`src/rtl/ex_alu_md_sequencer_pkg.sv`:
```
// Shared definitions for the EX-stage ALU control and the multiply/divide
// sequencer: ALUOp classes, R-type funct codes, ALU control codes and the
// sequencer state encoding.
package ex_alu_md_sequencer_pkg;

  // Main-control ALU op classes
  localparam logic [1:0] ALUOP_ADD   = 2'b00;
  localparam logic [1:0] ALUOP_SUB   = 2'b01;
  localparam logic [1:0] ALUOP_RTYPE = 2'b10;
  localparam logic [1:0] ALUOP_IMM   = 2'b11;

  // R-type funct codes that touch HI/LO
  localparam logic [5:0] F_MFHI  = 6'h10;
  localparam logic [5:0] F_MTHI  = 6'h11;
  localparam logic [5:0] F_MFLO  = 6'h12;
  localparam logic [5:0] F_MTLO  = 6'h13;
  localparam logic [5:0] F_MULT  = 6'h18;
  localparam logic [5:0] F_MULTU = 6'h19;
  localparam logic [5:0] F_DIV   = 6'h1A;
  localparam logic [5:0] F_DIVU  = 6'h1B;

  // ALU control codes for the non-R-type classes
  localparam logic [5:0] ALU_ADD = 6'b100000;
  localparam logic [5:0] ALU_SUB = 6'b100010;
  localparam logic [5:0] ALU_IMM = 6'b000101;

  typedef enum logic [1:0] {
    IDLE = 2'd0,
    BUSY = 2'd1,
    DONE = 2'd2
  } md_state_e;

endpackage

```
`src/rtl/ex_alu_md_sequencer_alu_ctrl_decode.sv`:
```
// Combinational ALU control decode.
// Ports:
//   alu_op   in  2    main-control ALU op class
//   funct    in  OPW  instruction funct field
//   alu_code out OPW  ALU control code
//   is_md    out 1    funct is MULT/MULTU/DIV/DIVU (R-type only)
//   is_hilo  out 1    funct reads or writes HI/LO (R-type only)
module alu_ctrl_decode
  import ex_alu_md_sequencer_pkg::*;
#(
  parameter int OPW = 6
) (
  input  logic [1:0]     alu_op,
  input  logic [OPW-1:0] funct,
  output logic [OPW-1:0] alu_code,
  output logic           is_md,
  output logic           is_hilo
);

  logic md_range;
  logic mv_range;

  always_comb begin
    md_range = (funct >= OPW'(F_MULT)) && (funct <= OPW'(F_DIVU));
    mv_range = (funct >= OPW'(F_MFHI)) && (funct <= OPW'(F_MTLO));
  end

  always_comb begin
    alu_code = OPW'(ALU_ADD);
    is_md    = 1'b0;
    is_hilo  = 1'b0;
    unique case (alu_op)
      ALUOP_ADD: alu_code = OPW'(ALU_ADD);
      ALUOP_SUB: alu_code = OPW'(ALU_SUB);
      ALUOP_IMM: alu_code = OPW'(ALU_IMM);
      ALUOP_RTYPE: begin
        alu_code = funct;
        is_md    = md_range;
        is_hilo  = md_range | mv_range;
      end
      default: alu_code = OPW'(ALU_ADD);
    endcase
  end

endmodule

```
`src/rtl/ex_alu_md_sequencer.sv`:
```
// EX-stage ALU control plus a multicycle multiply/divide sequencer.
// Launches the iterative HI/LO unit, counts its latency, pulses the HI/LO
// write and stalls HI/LO-dependent instructions while the unit is busy.
// Ports:
//   clk, rst          clock, asynchronous active-high reset
//   valid_in, flush   EX-stage instruction valid / squash
//   ALUOpF, funct     decode inputs
//   ALUControlOpcode  ALU control code (combinational)
//   md_start          one-cycle launch pulse
//   md_op             00 MULT, 01 MULTU, 10 DIV, 11 DIVU; held until next launch
//   md_busy           sequencer not IDLE
//   hilo_we           one-cycle HI/LO write strobe
//   stall             hold IF/ID/EX (combinational)
module ex_alu_md_sequencer
  import ex_alu_md_sequencer_pkg::*;
#(
  parameter int OPW        = 6,
  parameter int MUL_CYCLES = 4,
  parameter int DIV_CYCLES = 32,
  parameter int CNTW       = $clog2(((MUL_CYCLES > DIV_CYCLES) ? MUL_CYCLES : DIV_CYCLES) + 1)
) (
  input  logic           clk,
  input  logic           rst,
  input  logic           valid_in,
  input  logic           flush,
  input  logic [1:0]     ALUOpF,
  input  logic [OPW-1:0] funct,
  output logic [OPW-1:0] ALUControlOpcode,
  output logic           md_start,
  output logic [1:0]     md_op,
  output logic           md_busy,
  output logic           hilo_we,
  output logic           stall
);

  md_state_e       state_q, state_d;
  logic [CNTW-1:0] cnt_q, cnt_d;
  logic            md_start_q, md_start_d;
  logic [1:0]      md_op_q, md_op_d;

  logic is_md;
  logic is_hilo;
  logic accept;

  alu_ctrl_decode #(.OPW(OPW)) u_decode (
    .alu_op   (ALUOpF),
    .funct    (funct),
    .alu_code (ALUControlOpcode),
    .is_md    (is_md),
    .is_hilo  (is_hilo)
  );

  // Flush only blocks a launch; it never hides a stall, so a squashed
  // HI/LO reader still holds the front end until the unit drains.
  always_comb begin
    stall  = valid_in & is_hilo & (state_q != IDLE);
    accept = valid_in & ~flush & is_md & (state_q == IDLE);
  end

  always_comb begin
    state_d    = state_q;
    cnt_d      = cnt_q;
    md_start_d = 1'b0;
    md_op_d    = md_op_q;
    unique case (state_q)
      IDLE: begin
        if (accept) begin
          state_d    = BUSY;
          md_start_d = 1'b1;
          md_op_d    = funct[1:0];
          // funct[1] separates DIV/DIVU from MULT/MULTU
          cnt_d      = funct[1] ? CNTW'(DIV_CYCLES - 1) : CNTW'(MUL_CYCLES - 1);
        end
      end
      BUSY: begin
        if (cnt_q == '0) begin
          state_d = DONE;
        end else begin
          cnt_d = cnt_q - CNTW'(1);
        end
      end
      DONE: state_d = IDLE;
      default: state_d = IDLE;
    endcase
  end

  always_ff @(posedge clk or posedge rst) begin
    if (rst) begin
      state_q    <= IDLE;
      cnt_q      <= '0;
      md_start_q <= 1'b0;
      md_op_q    <= 2'b00;
    end else begin
      state_q    <= state_d;
      cnt_q      <= cnt_d;
      md_start_q <= md_start_d;
      md_op_q    <= md_op_d;
    end
  end

  // Status strobes decode straight from the state flop, so they are
  // glitch-free and clear with the asynchronous reset.
  always_comb begin
    md_start = md_start_q;
    md_op    = md_op_q;
    md_busy  = (state_q != IDLE);
    hilo_we  = (state_q == DONE);
  end

endmodule

```
`config.mk`:
```
export PLATFORM = ihp-sg13g2
export DESIGN_NAME = ex_alu_md_sequencer
export DESIGN_NICKNAME = d
export VERILOG_FILES = /design/src/rtl/ex_alu_md_sequencer_pkg.sv /design/src/rtl/ex_alu_md_sequencer_alu_ctrl_decode.sv /design/src/rtl/ex_alu_md_sequencer.sv
export SDC_FILE = /design/constraint.sdc
export NUM_CORES = 1
export LEC_CHECK = 0
export ABC_AREA = 1
export BUFFER_PORTS_ARGS = -buffer_cell sg13g2_buf_1
export CELL_PAD_IN_SITES_DETAIL_PLACEMENT = 1
export CELL_PAD_IN_SITES_GLOBAL_PLACEMENT = 2
export CORE_AREA = 18 18 81 84
export CTS_CLUSTER_DIAMETER = 100
export DETAILED_ROUTE_END_ITERATION = 6
export DIE_AREA = 0 0 99 102
export PLACE_DENSITY = 0.87
export RECOVER_POWER = 100
export SLEW_MARGIN = 0
export SYNTH_ARGS = -nofsm -noshare
export SYNTH_HDL_FRONTEND = slang
export SYNTH_SLANG_ARGS = --single-unit
```
`constraint.sdc`:
```
create_clock -name clk -period 2.3 [get_ports clk]
set_clock_uncertainty 0.05 [all_clocks]
set_input_delay 0.23 -clock clk [delete_from_list [all_inputs] [get_ports clk]]
set_output_delay 0.23 -clock clk [all_outputs]
set_load 0.02 [all_outputs]
```
==> run metrics, run 1 <==
Die H 102 microns; final worst slack 1.06 ns; hold_buf cts 0; initial antenna violation count 0; Bufs on Longest Clock Path 2; min Tclk post-route 1.24 ns; DP HPWL 2110 microns; number of I/O pins 24; Starting Density 29.2%; ant diodes 0; max-fanout violation count 0; RSZ-0062 raised after global routing no; first-pass iteration count of the detailed router 3; Rel. slew slack 87.2%; most common cell in the netlist nand2_1; Slew Limit Fails 0; Leak 155 nW; Hold Violations, Final 0; DRT antenna net count 0; Final Core Density 33.7%; Setup TNS Final 0 ns; number of max-cap violations 0; Post CTS Setup Buffer Count 0; CP bufs+invs 3; worst endpoint required time 2.30 ns; cts repair resizes 0; Fmax 0.804 GHz; crit-path most repeated cell nand2_1; H-tree levels 1; startpoint types input pin; Total Wirelength 2500 microns; vias per cell 5.38; Initial DRC Count 41; setup violators final 0; Yosys warnings 1; GRT Overall Usage 3.74%; Slew @ Worst Pin 0.320 ns; area delta synth->final 15.3%; DP Cell Count 111; fin nets 128; row count 17; CORE AREA 0.00401 sq mm; Post-Syn Instances 87; Synth Register Bits 11; non-filler cells, final 115; synthesized area per cell 13.5 sq um; Port-buffer cells 23; dpl cell area 0.00134 sq mm; Main synth FF type dfrbpq_1; CP Max Fanout 8; fin area 0.00135 sq mm; first-pass GRT wire length 4000 microns; PD cells 249 mW/mm^2; CTS sink count 11; DR WL/cell 21.7 microns; Tapcell Cnt 0; Worst setup EP type register; final worst path period share 54.1%; commonest cells in the netlist nand2_1 (20), inv_1 (16), dfrbpq_1 (11); Critical Path AT 1.25 ns; global route overflow 0; clock buffer count from CTS 3; outcome finished clean; net count after synthesis 99; critical path, cell by cell buf_1 > inv_1 > nand2_1 > nor2b_1 > nand3_1 > buf_1 > nand2_1 > nand2_1 > nand2_1; Tightest Hold Check Type input pin to register; critical hold path startpoint funct[0]; worst skew pair latency 0.17 ns; sequential area share after synthesis 46.0%; maximum VDD drop 0.00142 V; Reg-to-Reg Start state_q[1]; largest delay contributor family on the critical path simple AND/OR/NAND/NOR gates; Worst-path clk slew 0.06 ns; layout cell share with drive strength beyond 1 4.35%; RD Place Congestion 0.459; share of the synthesized area in the top cell type 46.0%; critical path's slowest cell nand3_1; Worst Setup SP ALUOpF[0]; Via Count 619; crit path kind input pin to register; Mapped Area 0.00117 sq mm; chip width 99 microns; DRC 0; die area 0.0101 sq mm; synth top area cells dfrbpq_1 (46%), nand2_1 (12%), nand3_1 (7.8%), inv_1 (7.4%), o21ai_1 (3.9%); clk root buf buf_2; vias in the first global route 637; largest net degree at the start of global routing 9; dpl ws 1.06 ns; Worst path max stage delay 0.21 ns; CTS tree built; most area-hungry cell type in the Yosys netlist dfrbpq_1; post-synth cell types 19
-- state kept, by name, summed over array words and instances, names as in the netlist --
register / cells
cnt_q: 6
md_op: 2
md_start: 1
state_q: 2
-- placed cells by master, fill, tap and decap left out --
cell type,n
nor3_2,1
nand2_2,1
nand4_1,2
nor2_1,7
nor3_1,2
a21o_1,1
nand3_1,10
inv_1,18
nor2b_1,2
xnor2_1,2
nand2_1,22
dfrbpq_1,11
nand3b_1,1
buf_1,25
o21ai_1,5
buf_2,3
a21oi_1,2
-- per-stage QoR --
stage / hold slack (ns) / total power, mW
after CTS: 0.225 / 0.340
after global routing: 0.222 / 0.349
after detailed placement: 0.239 / 0.274
after floorplan: 0.231 / 0.263
final: 0.232 / 0.336
after global placement: 0.244 / 0.273
-- worst min-delay path, delay by kind of cell --
kind / cells / cell delay, ns
buf+inv: 2 / 0.10
compound gates: 1 / 0.08
-- cells by family (layout without fill, tap and decap cells) --
family          Yosys count  in the layout  synth area share [%]
compound gates            8              8                  6.51
xor+xnor                  2              2                  2.48
buf+inv                  18             46                  9.61
flops                    11             11                  46.0
simple gates             48             48                  35.3
-- cell type report --
type | instances | area [sq um]
inverter | 17 | 92.5
clock inverter | 1 | 5.44
sequential | 11 | 539
clock buffer | 3 | 27.2
fill | 327 | 2660
timing repair buffer | 25 | 181
multi-input combinational | 58 | 504
-- power by group --
part           internal (mW)  switching, mW  total, mW
combinational        0.00713         0.0135     0.0207
clock                 0.0274         0.0406     0.0681
sequential             0.247      0.0000153      0.247
total                  0.282         0.0541      0.336
-- layer usage --
metal | GRT usage, % | routed length [microns] | vias up | share of wire, %
Metal2 | 10.7 | 1590 | 274 | 64
Metal4 | 0 | 51 | 0 | 2.0
Metal1 | - | - | 339 | -
Metal5 | 0 | 0 | - | 0
Metal3 | 4.91 | 854 | 6 | 34
-- worst paths after layout --
check / to / slack, ns / cells past startpoint
max: cnt_q[0] / 1.06 / 9
min: md_op[0] / 0.23 / 3
max reg2reg: cnt_q[0] / 1.08 / 8
min reg2reg: md_op[1] / 0.26 / 2
max in group asynchronous: cnt_q[4] / 1.65 / 3
min in group asynchronous: md_start / 0.27 / 2
No activity file was read; power rests on OpenSTA's default activity.
==> run 2, diff against run 1 <==
Settings changed: CORE_AREA 18 18 81 84 to not set, CORE_UTILIZATION set to 29, DIE_AREA 0 0 99 102 to not set, PLACE_DENSITY 0.87 to 0.85.
Clock period 2.3 ns to 1.2 ns, I/O delays scaled along.
==> run 2 against run 1 <==
Effect of this change: utilization rose by 2.4 points; die area fell by 3.9%; global-route usage rose by 0.45 points; via count rose by 1.6%.
==> run metrics, run 2 (synthesized netlist as in run 1, its figures left out) <==
outcome finished clean; Bufs on Longest Clock Path 2 (unchanged); DP HPWL 2210 microns (+4.6%); Fmax 0.924 GHz; largest net degree at the start of global routing 9 (unchanged); max-fanout violation count 0 (unchanged); die area 0.00971 sq mm (-3.9%); final worst path period share 90.2%; row count 16 (-1); critical path's slowest cell nor2_1; chip width 98.5 microns (-0.48%); GRT Overall Usage 4.20% (+0.45 points); DP Cell Count 113 (+1.8%); RD Place Congestion 0.446 (-2.8%); CORE AREA 0.00380 sq mm (-5.2%); Setup TNS Final 0 ns (unchanged); layout cell share with drive strength beyond 1 5.98% (+1.6 points); Tapcell Cnt 0 (unchanged); Total Wirelength 2610 microns (+4.4%); initial antenna violation count 0 (unchanged); CP Max Fanout 6 (-2); number of max-cap violations 0 (unchanged); vias per cell 5.38 (-0.12%); most frequent cells in the layout buf_1 (27), nand2_1 (21), inv_1 (18); non-filler cells, final 117 (+1.7%); Starting Density 30.8% (+1.6 points); hold_buf cts 0 (unchanged); clk root buf buf_2; Worst path max stage delay 0.24 ns (+0.03 ns); DRT antenna net count 0 (unchanged); Largest register FFs 6 (unchanged); Worst-path clk slew 0.07 ns (about the same); startpoint types register; first-pass GRT wire length 4370 microns (+9.4%); Slew Limit Fails 0 (unchanged); Post CTS Setup Buffer Count 0 (unchanged); Pwr Total 0.648 mW (+93%); RSZ-0062 raised after global routing no; DRC 0 (unchanged); worst endpoint required time 1.21 ns (-1.09 ns); ant diodes 0 (unchanged); worst skew pair latency 0.17 ns (about the same); sum of routed wire segments on Metal2 1740 microns (+9.2%); critical path, cell by cell inv_1 > nor2_1 > inv_1 > o21ai_1 > nand2_1 > nand2_1; Rel. slew slack 88.3% (+1.1 points); first-pass iteration count of the detailed router 4 (+1); largest delay contributor family on the critical path simple AND/OR/NAND/NOR gates; number of I/O pins 24 (unchanged); Leak 140 nW (-9.5%); min Tclk post-route 1.08 ns; Metal4 wire len 21 microns (-59%); FILL cells 314 (-4.0%); setup violators final 0 (unchanged); Die H 98.5 microns (-3.4%); crit path kind register to register; Port-buffer cells 23 (unchanged); clock buffer count from CTS 3 (unchanged); Tightest Hold Check Type input pin to register; Initial DRC Count 18 (-56%); global route overflow 0 (unchanged); Worst setup EP type register; Most flops, register cnt_q; CP bufs+invs 2 (-1); Critical Path AT 1.09 ns (-0.16 ns); H-tree levels 1 (unchanged); DR WL/cell 22.3 microns (+2.6%); maximum VDD drop 0.00149 V (+5.2%); CTS tree built; CTS sink count 11 (unchanged); area delta synth->final 17.2%; cts repair resizes 0 (unchanged); fin nets 130 (+1.6%); Via Count 629 (+1.6%); Metal3 wire len 847 microns (-0.82%); Hold Violations, Final 0 (unchanged); commonest non-fill, non-tap cell in the layout buf_1; Slew @ Worst Pin 0.293 ns (-0.0271 ns); vias in the first global route 705 (+11%); PD cells 472 mW/mm^2 (+90%)
run 2: cell types whose count changed in the layout (fill, tap and decap cells not counted):
cell	delta
buf_1	+2
nand2_1	-1
nand2_2	+1
nor2_1	-1
nor2_2	+1
run 2: worst register-to-register path, stage delays in order, from the launching register on:
cell and delay, ns:
dfrbpq_1 0.22, inv_1 0.04, nor2_1 0.24, inv_1 0.16
o21ai_1 0.14, nand2_1 0.08, nand2_1 0.04
run 2: power breakdown:
group	total [mW]	switching [mW]	internal [mW]
clock network	0.135	0.0825	0.0527
registers	0.473	0.0000340	0.473
logic	0.0397	0.0260	0.0137
run 2: path summary, 6_finish.rpt:
check	start	to	slack, ns	cells after the start
worst max-delay path	state_q[0]	cnt_q[2]	0.12	6
min in group asynchronous	rst	cnt_q[2]	0.16	2
max in group asynchronous	rst	cnt_q[1]	0.64	3
worst min-delay path	funct[0]	md_op[0]	0.09	3
worst min register to register	md_op[1]	md_op[1]	0.25	2
worst max register to register	state_q[0]	cnt_q[2]	0.12	6
run 2: layout make-up:
type	count	area (sq um)	area share, %
Inverter	17	92.5	6.75
Sequential cell	11	539	39.3
Multi-Input combinational cell	58	512	37.3
Clock buffer	3	27.2	1.98
Timing Repair Buffer	27	196	14.3
Clock inverter	1	5.44	0.397
run 2: metrics by stage:
stage | util [%] | instance area, sq um | hold slack (ns) | setup WS [ns]
3_3_place_gp | 35.5 | 1350 | 0.227 | 0.186
4_1_cts | 36.4 | 1380 | 0.0890 | 0.115
3_5_place_dp | 35.5 | 1350 | 0.236 | 0.147
6_report | 36.1 | 1370 | 0.0947 | 0.117
2_1_floorplan | - | 1170 | 0.193 | 0.269
5_1_grt | 36.1 | 1370 | 0.0862 | 0.00606
run 2: layer usage:
metal   share of wire [%]  track usage, %
Metal5                  0               0
Metal2                 67            12.5
Metal4               0.81               0
Metal3                 32            5.28
==> run 3, diff against run 2 <==
Settings changed: CELL_PAD_IN_SITES_DETAIL_PLACEMENT 1 to 2.
==> run 3 against run 2 <==
Effect of this change: critical path depth stayed put; flip-flop and latch count stayed put; worst setup slack lost 0.014 ns; utilization is 0.29 points higher; cell count grew 0.85%; via count decreased by 0.95%; sequential share of layout area fell by 0.31 points; largest power group unchanged.
==> run metrics, run 3 (synthesized netlist as in run 1, its figures left out) <==
DRT antenna net count 0 (unchanged); Tapcell Cnt 0 (unchanged); Initial DRC Count 33 (+15); clk root buf buf_2; Final Core Density 36.4% (+0.29 points); number of I/O pins 24 (unchanged); Die H 98.5 microns (unchanged); crit path kind register to register; GRT Overall Usage 4.93% (+0.73 points); Slew @ Worst Pin 0.252 ns (-0.0402 ns); area delta synth->final 18.1%; outcome finished clean; first-pass iteration count of the detailed router 4 (unchanged); Worst setup EP type register; layout cell share with drive strength beyond 1 6.78% (+0.80 points); CTS tree built; clock buffer count from CTS 3 (unchanged); max-fanout violation count 0 (unchanged); commonest non-fill, non-tap cell in the layout buf_1; CP bufs+invs 0 (-2); Total Wirelength 3080 microns (+18%); critical hold path startpoint funct[0]; vias in the first global route 716 (+1.6%); reg2reg end cnt_q[4]; Fmax 0.911 GHz (-1.3%); Reg2Reg Depth 6 (unchanged); Tightest Hold Check Type input pin to register; Psw 0.115 mW (+5.7%); H-tree levels 1 (unchanged); Worst Setup SP cnt_q[0]; chip width 98.5 microns (unchanged); Worst-path clk slew 0.08 ns (about the same); number of max-cap violations 0 (unchanged); Setup TNS Final 0 ns (unchanged); CP Max Fanout 7 (+1); vias per cell 5.28 (-1.8%); CTS sink count 11 (unchanged); dpl cell area 0.00135 sq mm (unchanged); Pint 0.539 mW (about the same); Reg-to-Reg Start cnt_q[0]; initial antenna violation count 0 (unchanged); Worst path max stage delay 0.24 ns (about the same); min Tclk post-route 1.10 ns (+0.0143 ns); Largest register FFs 6 (unchanged); global route overflow 0 (unchanged); Starting Density 30.8% (unchanged); Rel. slew slack 89.9% (+1.6 points); largest delay contributor family on the critical path simple AND/OR/NAND/NOR gates; worst hold stages 3 (unchanged); critical path, cell by cell nor3_2 > nand4_1 > nand2_2 > nand2_2 > nand2_1 > nand2_1; Hold Violations, Final 0 (unchanged); Leak 149 nW (+6.0%); fin nets 131 (+0.77%); worst endpoint required time 1.21 ns (about the same); flop2flop setup slack 0.10 ns (about the same); RSZ-0062 raised after global routing no; CORE AREA 0.00380 sq mm (unchanged); DRC 0 (unchanged); ant diodes 0 (unchanged); setup violators final 0 (unchanged); Via Count 623 (-0.95%); largest net degree at the start of global routing 9 (unchanged); Reg power frac 72.2% (-0.8 points); Most flops, register cnt_q; Bufs on Longest Clock Path 2 (unchanged); DP Cell Count 113 (unchanged); first-pass GRT wire length 5020 microns (+15%); maximum VDD drop 0.00292 V (+96%); critical path's slowest cell dfrbpq_1; startpoint types register; non-filler cells, final 118 (+0.85%); RD Place Congestion 0.446 (unchanged); DR WL/cell 26.1 microns (+17%); Switching Share 17.5% (+0.78 points); clock network fraction of total power 21.4% (+0.5 points); fin area 0.00138 sq mm (+0.79%); Critical Path AT 1.11 ns (+0.02 ns); PD cells 473 mW/mm^2 (+0.19%); most frequent cells in the layout buf_1 (28), nand2_1 (21), inv_1 (18); worst skew pair latency 0.17 ns (about the same); hold_buf cts 0 (unchanged); Port-buffer cells 23 (unchanged); hold endpoint md_op[0]; final worst path period share 91.4% (+1.2 points); die area 0.00971 sq mm (unchanged); Comb pwr share 6.4% (+0.3 points); DP HPWL 2600 microns (+18%); Slew Limit Fails 0 (unchanged); row count 16 (unchanged)
[run 3: cell count changes in the layout (fill, tap and decap cells not counted), sizes merged]
cell	change
buf	+1
[run 3: timing repair]
item | in CTS | in global routing
resized for setup | 0 | 1
setup endpoints to repair | 0 | 2
setup buffers | 0 | 1
[run 3: cell type report]
| type | count | area [sq um] |
|---|---|---|
| timing repair buffer | 28 | 203 |
| sequential | 11 | 539 |
| multi-input combinational | 58 | 515 |
| clock buffer | 3 | 27.2 |
| clock inverter | 1 | 5.44 |
| inverter | 17 | 92.5 |
| fill | 293 | 2420 |
[run 3: metal layers]
layer   up-vias  part of all wire, %  wire length, microns  track usage (%)
Metal1      343                    -                     -                -
Metal2      274                   69                  2120             15.7
Metal3        6                   30                   937             5.39
Metal4        0                 0.71                    22                0
Metal5        -                    0                     0                0
[run 3: worst max path at each step]
stage | endpoint | slack (ns) | depth (start not counted)
finish | cnt_q[4] | 0.10 | 6
global route | cnt_q[4] | 0.0009 | 6
CTS | cnt_q[4] | 0.08 | 6
detailed placement | cnt_q[4] | 0.11 | 6
global placement | cnt_q[5] | 0.19 | 7
floorplan | cnt_q[4] | 0.27 | 7
[run 3: worst register-to-register path, stage delays in order, from the launching register on]
cell      delay (ns)
dfrbpq_1        0.24
nor3_2          0.13
nand4_1         0.19
nand2_2         0.12
nand2_2         0.14
nand2_1         0.07
nand2_1         0.05
[run 3: power groups by stage]
stage | registers [mW] | clock network [mW] | logic (mW)
2_1_floorplan | 0.482 | 0 | 0.0222
3_3_place_gp | 0.482 | 0 | 0.0412
3_5_place_dp | 0.482 | 0 | 0.0442
4_1_cts | 0.472 | 0.145 | 0.0443
5_1_grt | 0.470 | 0.165 | 0.0470
6_report | 0.472 | 0.140 | 0.0421
[run 3: metrics by stage]
step / setup slack (ns) / total power, mW / hold WS [ns]
3_5_place_dp: 0.110 / 0.526 / 0.241
3_3_place_gp: 0.186 / 0.523 / 0.227
6_report: 0.103 / 0.654 / 0.0902
4_1_cts: 0.0805 / 0.661 / 0.0897
2_1_floorplan: 0.269 / 0.504 / 0.193
5_1_grt: 0.000903 / 0.682 / 0.0878
